**src/rtl/seg7_scan_driver_if.sv**
```systemverilog
// rtl/seg7_scan_driver_if.sv - display-side signal bundle for seg7_scan_driver
//
// Purpose: groups the value input and the multiplexed 7-segment outputs.
// Signals:
//   value     [3:0]  binary value to display (0-15)
//   seg       [6:0]  segments {g,f,e,d,c,b,a}, bit0 = a (pin polarity)
//   dp               decimal point (pin polarity, always inactive)
//   digit_en  [1:0]  [1] = tens digit, [0] = ones digit (pin polarity)
//   frame            1-cycle strobe on the edge where value is sampled
// Modports:
//   master  - the scan driver (consumes value, drives the display pins)
//   slave   - the value source / display side
interface seg7_scan_driver_if;
  logic [3:0] value;
  logic [6:0] seg;
  logic       dp;
  logic [1:0] digit_en;
  logic       frame;

  modport master (
    input  value,
    output seg,
    output dp,
    output digit_en,
    output frame
  );

  modport slave (
    output value,
    input  seg,
    input  dp,
    input  digit_en,
    input  frame
  );
endinterface

```
**src/rtl/seg7_scan_driver.sv**
```systemverilog
// rtl/seg7_scan_driver.sv - 2-digit multiplexed 7-segment scan driver with dead-time
//
// Purpose: shows a 4-bit value (0-15) as two decimal digits on a multiplexed
// 7-segment display. Each frame runs BLANK_T -> TENS -> BLANK_O -> ONES; the
// blank phases keep every digit dark between scans to avoid ghosting. The value
// is latched once per frame so a frame never mixes two values.
// Ports:
//   clock     in        system clock
//   reset_n   in        asynchronous active-low reset
//   disp      master    seg7_scan_driver_if (value in; seg/dp/digit_en/frame out)
// Parameters:
//   SCAN_DIV   clocks each digit is lit (>= 2)
//   GHOST_DIV  blank clocks between digits (>= 1)
//   ACTIVE_LOW 1: seg/dp/digit_en inverted at the pins; 0: active-high
// Build option:
//   SEG7_HEX_EN  defined: single-digit hex mode (tens never lit, ONES shows 0-F)
module seg7_scan_driver #(
  parameter int SCAN_DIV   = 25000,
  parameter int GHOST_DIV  = 250,
  parameter bit ACTIVE_LOW = 1'b1
) (
  input logic                clock,
  input logic                reset_n,
  seg7_scan_driver_if.master disp
);

  localparam int MAX_DIV = (SCAN_DIV > GHOST_DIV) ? SCAN_DIV : GHOST_DIV;
  localparam int CNT_W   = (MAX_DIV > 1) ? $clog2(MAX_DIV) : 1;

  localparam logic [CNT_W-1:0] SCAN_LAST  = CNT_W'(SCAN_DIV - 1);
  localparam logic [CNT_W-1:0] GHOST_LAST = CNT_W'(GHOST_DIV - 1);

  generate
    if (SCAN_DIV < 2) begin : g_bad_scan_div
      $error("seg7_scan_driver: SCAN_DIV must be >= 2");
    end
    if (GHOST_DIV < 1) begin : g_bad_ghost_div
      $error("seg7_scan_driver: GHOST_DIV must be >= 1");
    end
  endgenerate

  typedef enum logic [1:0] {
    BLANK_T = 2'd0,
    TENS    = 2'd1,
    BLANK_O = 2'd2,
    ONES    = 2'd3
  } state_t;

  state_t           state_q, state_d;
  logic [CNT_W-1:0] cnt_q, cnt_d;
  logic [3:0]       shadow_q, shadow_d;
  logic             frame_q, frame_d;
  logic [6:0]       seg_q, seg_d;
  logic [1:0]       den_q, den_d;
  logic             sample;

  function automatic logic [6:0] font(input logic [3:0] v);
    logic [6:0] s;
    case (v)
      4'h0: s = 7'h3F;
      4'h1: s = 7'h06;
      4'h2: s = 7'h5B;
      4'h3: s = 7'h4F;
      4'h4: s = 7'h66;
      4'h5: s = 7'h6D;
      4'h6: s = 7'h7D;
      4'h7: s = 7'h07;
      4'h8: s = 7'h7F;
      4'h9: s = 7'h6F;
      4'hA: s = 7'h77;
      4'hB: s = 7'h7C;
      4'hC: s = 7'h39;
      4'hD: s = 7'h5E;
      4'hE: s = 7'h79;
      default: s = 7'h71;
    endcase
    return s;
  endfunction

  // Phase sequencer: each phase counts 0..N-1 and restarts the counter on exit.
  always_comb begin
    state_d = state_q;
    cnt_d   = cnt_q + 1'b1;
    case (state_q)
      BLANK_T: if (cnt_q == GHOST_LAST) begin state_d = TENS;    cnt_d = '0; end
      TENS:    if (cnt_q == SCAN_LAST)  begin state_d = BLANK_O; cnt_d = '0; end
      BLANK_O: if (cnt_q == GHOST_LAST) begin state_d = ONES;    cnt_d = '0; end
      ONES:    if (cnt_q == SCAN_LAST)  begin state_d = BLANK_T; cnt_d = '0; end
      default: begin state_d = BLANK_T; cnt_d = '0; end
    endcase
  end

  // Frame-start sampling. Display data is built from shadow_d, not shadow_q,
  // so that with GHOST_DIV=1 the TENS phase entered on the sampling edge
  // already shows the newly sampled value.
  always_comb begin
    sample   = (state_q == BLANK_T) && (cnt_q == '0);
    shadow_d = sample ? disp.value : shadow_q;
    frame_d  = sample;
  end

`ifdef SEG7_HEX_EN
  // Single hex digit on the ones position; tens stays dark.
  always_comb begin
    seg_d = '0;
    den_d = 2'b00;
    if (state_d == ONES) begin
      den_d = 2'b01;
      seg_d = font(shadow_d);
    end
  end
`else
  logic       tens;
  logic [3:0] ones;

  always_comb begin
    tens = (shadow_d >= 4'd10);
    ones = tens ? (shadow_d - 4'd10) : shadow_d;
  end

  // Tens digit is either blank (leading zero) or '1'; ones always shows.
  always_comb begin
    seg_d = '0;
    den_d = 2'b00;
    case (state_d)
      TENS: begin
        if (tens) begin
          den_d = 2'b10;
          seg_d = font(4'd1);
        end
      end
      ONES: begin
        den_d = 2'b01;
        seg_d = font(ones);
      end
      default: begin
        seg_d = '0;
        den_d = 2'b00;
      end
    endcase
  end
`endif

  always_ff @(posedge clock or negedge reset_n) begin
    if (!reset_n) begin
      state_q  <= BLANK_T;
      cnt_q    <= '0;
      shadow_q <= '0;
      frame_q  <= 1'b0;
      seg_q    <= '0;
      den_q    <= 2'b00;
    end else begin
      state_q  <= state_d;
      cnt_q    <= cnt_d;
      shadow_q <= shadow_d;
      frame_q  <= frame_d;
      seg_q    <= seg_d;
      den_q    <= den_d;
    end
  end

  // Internal logic is active-high; polarity is applied only at the pins.
  assign disp.seg      = ACTIVE_LOW ? ~seg_q : seg_q;
  assign disp.digit_en = ACTIVE_LOW ? ~den_q : den_q;
  assign disp.dp       = ACTIVE_LOW ? 1'b1 : 1'b0;
  assign disp.frame    = frame_q;

endmodule

```
**src/flat_wrapper.sv**
```systemverilog
// flat-port wrapper written by rule: the top's interface ports become plain ports
module seg7_scan_driver_flat 
#(
  parameter int SCAN_DIV   = 25000,
  parameter int GHOST_DIV  = 250,
  parameter bit ACTIVE_LOW = 1'b1
)
  (clock, reset_n, disp_value, disp_seg, disp_dp, disp_digit_en, disp_frame);
  seg7_scan_driver_if disp_i ();
  input logic clock;
  input logic reset_n;
  input wire logic [$bits(disp_i.value)-1:0] disp_value;
  output wire logic [$bits(disp_i.seg)-1:0] disp_seg;
  output wire logic [$bits(disp_i.dp)-1:0] disp_dp;
  output wire logic [$bits(disp_i.digit_en)-1:0] disp_digit_en;
  output wire logic [$bits(disp_i.frame)-1:0] disp_frame;
  assign disp_i.value = disp_value;
  assign disp_seg = disp_i.seg;
  assign disp_dp = disp_i.dp;
  assign disp_digit_en = disp_i.digit_en;
  assign disp_frame = disp_i.frame;
  seg7_scan_driver #(.SCAN_DIV(SCAN_DIV), .GHOST_DIV(GHOST_DIV), .ACTIVE_LOW(ACTIVE_LOW)) u_core (.clock(clock), .reset_n(reset_n), .disp(disp_i));
endmodule
```
**config.mk**
```make
export PLATFORM = asap7
export DESIGN_NAME = seg7_scan_driver_flat
export DESIGN_NICKNAME = d
export VERILOG_FILES = /design/src/rtl/seg7_scan_driver_if.sv /design/src/rtl/seg7_scan_driver.sv /design/src/flat_wrapper.sv
export SDC_FILE = /design/constraint.sdc
export NUM_CORES = 1
export LEC_CHECK = 0
export ABC_AREA = 1
export BUFFER_PORTS_ARGS = -buffer_cell BUFx2_ASAP7_75t_R
export CAP_MARGIN = 40
export CORE_UTILIZATION = 60
export CORNER = WC
export DETAILED_ROUTE_END_ITERATION = 8
export PLACE_DENSITY = 0.85
export SYNTH_ARGS = -nofsm -noshare
export SYNTH_HDL_FRONTEND = slang
export SYNTH_SLANG_ARGS = --single-unit
```
**constraint.sdc**
```tcl
# times in ps, capacitances in fF
create_clock -name clock -period 950 [get_ports clock]
set_input_delay 47.5 -clock clock [delete_from_list [all_inputs] [get_ports clock]]
set_output_delay 47.5 -clock clock [all_outputs]
set_load 5 [all_outputs]
```
==> impl_results.md <==
* Yosys reg bits at 31
* HP Class: in -> async
* Fin Hold WS at ~1.2 ps
* Clock-pin transition on the worst setup and hold timing paths at roughly 44 ps
* Synth Instances at ~190
* Cell taking the most area after synthesis: DFFASRHQNx1
* Clk_skew at 7.08 ps
* Routed Antenna Nets at 0
* Deepest clock path buffer count at 2
* Ys Warns at 1
* Register Area at ~12 um^2
* CTS tree: built
* Vias in the first global route at 1649
* IR drop worst, VDD at about 0.38 mV
* DP Wirelength at 312 um
* Worst Setup End Kind: register
* RePlAce Congestion at about 0.49
* Total wire length at about 400 um
* Syn Area/Cell at 0.144 um^2
* FF-to-FF path depth at 9
* Initial DRC count at 31
* PwrDens at about 1300 nW/um^2
* Lkg Pwr at roughly 310 nW
* Starting Density at about 63%
* Hold Vio Cnt, Final at 0
* Status: finished, final reports clean
* Crit path max fanout at 10
* Vias/cell at slightly below 6
* N_diodes at 0
* Most frequent cells in the layout: 35 x INVx1, 32 x TIEHIx1, 31 x DFFASRHQNx1, 22 x BUFx2, 18 x NAND2x1
* Cts bufs inserted at 5
* Most common cell after layout, fill and taps aside: INVx1
* Required time worst endpoint at just under 1000 ps
* Slew headroom at between 30% and 40%
* First drt pass iteration count at 2
* Post-place setup slack at about 400 ps
* Period Utilization, post-route at between 50% and 60%
* Pin count of the biggest net entering global routing at 32
* GR Util All Layers at under 10%
* Core ar. at between 40 and 50 um^2
* First-pass GRT wire length at about 710 um
* Top cells by area, synth: DFFASRHQNx1 43%, OAI21x1 5.9%, NAND2x1 5.7%
* Routed vias at roughly 1700
* Post-synthesis cell type count at 28
* Resize count post-CTS at 0
* Root Driver: BUFx2
* H-tree levels at 2
* Final setup viols at 0
* I/O pin cnt at 17
* Crit path arrival time at between 600 and 700 ps
* Die span in x at between 8 and 9 um
* Full die area at a little under 80 um^2
* Unrepaired setup endpoints after global routing: false
* Netlist Area Pre-Place at between 20 and 30 um^2
* Crit path kind: reg -> reg
* Die Y at approximately 8.8 um
* Slew Limit Fails at 0
* Total Neg Setup Slack at 0 ps
* Final WS setup at a little under 400 ps
* Number of port buffers at 15
* Std cell rows at 24
* Fmax at approximately 1800 MHz
* Ratio of cells with drive above 1 in the final layout at a little over a fifth
* Nets@finish at ~250
* DRC viols at 0
* Least-Margin Pin Slew at 202 ps
* Multi-input logic area at ~14 um^2
* Fin crit period at between 500 and 600 ps
* Clock Sinks at 31
* CP Launch Type: register
* Worst-skew pair later-pin latency at 74 ps
* Post-synthesis sequential area ratio at between 40% and 50%
* Filler cells at approximately 230
* Gr ovfl total at 0
* Yosys top cell area share at 42.5%
* # Post-CTS Setup Buffers at 0
* Final core utilization at 72.4%
* Wire per inst at roughly 1.4 um
* Hold Buf Count CTS at 0
* Max-cap violations at 0
* Area grow syn2layout at 14.7%
## critical path, cell delays in order (launching register included)
cell and delay, ps:
DFFASRHQNx1 125, AND3x2 63, NAND2x2 42, INVx5 27
NAND2x2 25, OAI21x1 75, AOI21x1 68, NAND2x1 51
OAI21x1 28, NAND2x2 19
## per-stage QoR
| step | std cells | cell area [um^2] | total power [mW] |
|---|---|---|---|
| after global placement | 282 | 31.0 | 0.0244 |
| after global routing | 290 | 31.7 | 0.0442 |
| final | 290 | 31.7 | 0.0426 |
| after detailed placement | 282 | 31.0 | 0.0244 |
| after floorplan | 223 | 29.0 | 0.0236 |
| after CTS | 290 | 31.7 | 0.0430 |
## cells in the mapped netlist
| library cell | count |
|---|---|
| INVx1 | 35 |
| DFFASRHQNx1 | 31 |
| NAND2x1 | 18 |
| AND3x1 | 15 |
| NOR2x1 | 15 |
| OAI21x1 | 14 |
| AOI21x1 | 8 |
| XOR2x2 | 8 |
| AND2x2 | 7 |
| NOR3x1 | 6 |
| NAND3x1 | 4 |
| AND2x4 | 3 |
| AND4x1 | 3 |
| AO21x1 | 3 |
| BUFx6f | 3 |
| NAND2x2 | 3 |
| AND5x1 | 2 |
| AOI211x1 | 2 |
| NAND3x2 | 2 |
| NOR2x2 | 2 |
| AND3x2 | 1 |
| AND4x2 | 1 |
| AOI22x1 | 1 |
| BUFx2 | 1 |
| INVx2 | 1 |
| INVx5 | 1 |
| OA21x2 | 1 |
| TIEHIx1 | 1 |
## metal layers
metal  part of all wire [%]  GRT usage (%)  routed length (um)
M7                        0              0                   0
M5                      2.5           2.08                  10
M4                      8.3           2.57                  33
M3                       51           14.0                 202
M6                        0              0                   0
M2                       38           15.9                 149
## registers in the layout, summed over array words and instances, names as in the netlist
register / flops
u_core.shadow_q: 4
u_core.state_q: 2
u_core.den_q: 2
u_core.seg_q: 7
u_core.cnt_q: 15
u_core.disp.frame: 1
## where the power goes
part	internal, mW	leakage [nW]	total [mW]	switching (mW)
clock	0.00920	10.8	0.0187	0.00950
sequential	0.0184	62.4	0.0185	0.000110
combinational	0.00118	240	0.00532	0.00391
## logic make-up after synthesis
group,after synthesis,synth area share (%)
other,1,0.158
AND/OR/NAND/NOR,82,32.3
XOR/XNOR,8,4.64
AO/OA/AOI/OAI,29,12.4
flip-flops,31,42.5
buffers and inverters,41,7.97
## area by class of cell
cell class              instances  share of cell area (%)
repair buffers                 15                    3.45
well taps                      48                    4.42
clock buffers                   8                    2.25
flip-flops and latches         31                    37.1
tie cells                      32                    4.42
inverters                      37                    5.34
multi-input cells             119                    43.0
## final timing paths
path                                            from                      endpoint  slack (ps)
min reg2reg                u_core.cnt_q[0]$_DFF_PN0_     u_core.cnt_q[0]$_DFF_PN0_          83
max reg2reg                u_core.cnt_q[9]$_DFF_PN0_     u_core.seg_q[1]$_DFF_PN0_         393
min in group clock                     disp_value[2]  u_core.shadow_q[2]$_DFF_PN0_          26
max in group asynchronous                    reset_n     u_core.seg_q[1]$_DFF_PN0_         896
min                                          reset_n     u_core.cnt_q[4]$_DFF_PN0_           1
max                        u_core.cnt_q[9]$_DFF_PN0_     u_core.seg_q[1]$_DFF_PN0_         393
Power figures use the tool's default switching activity.
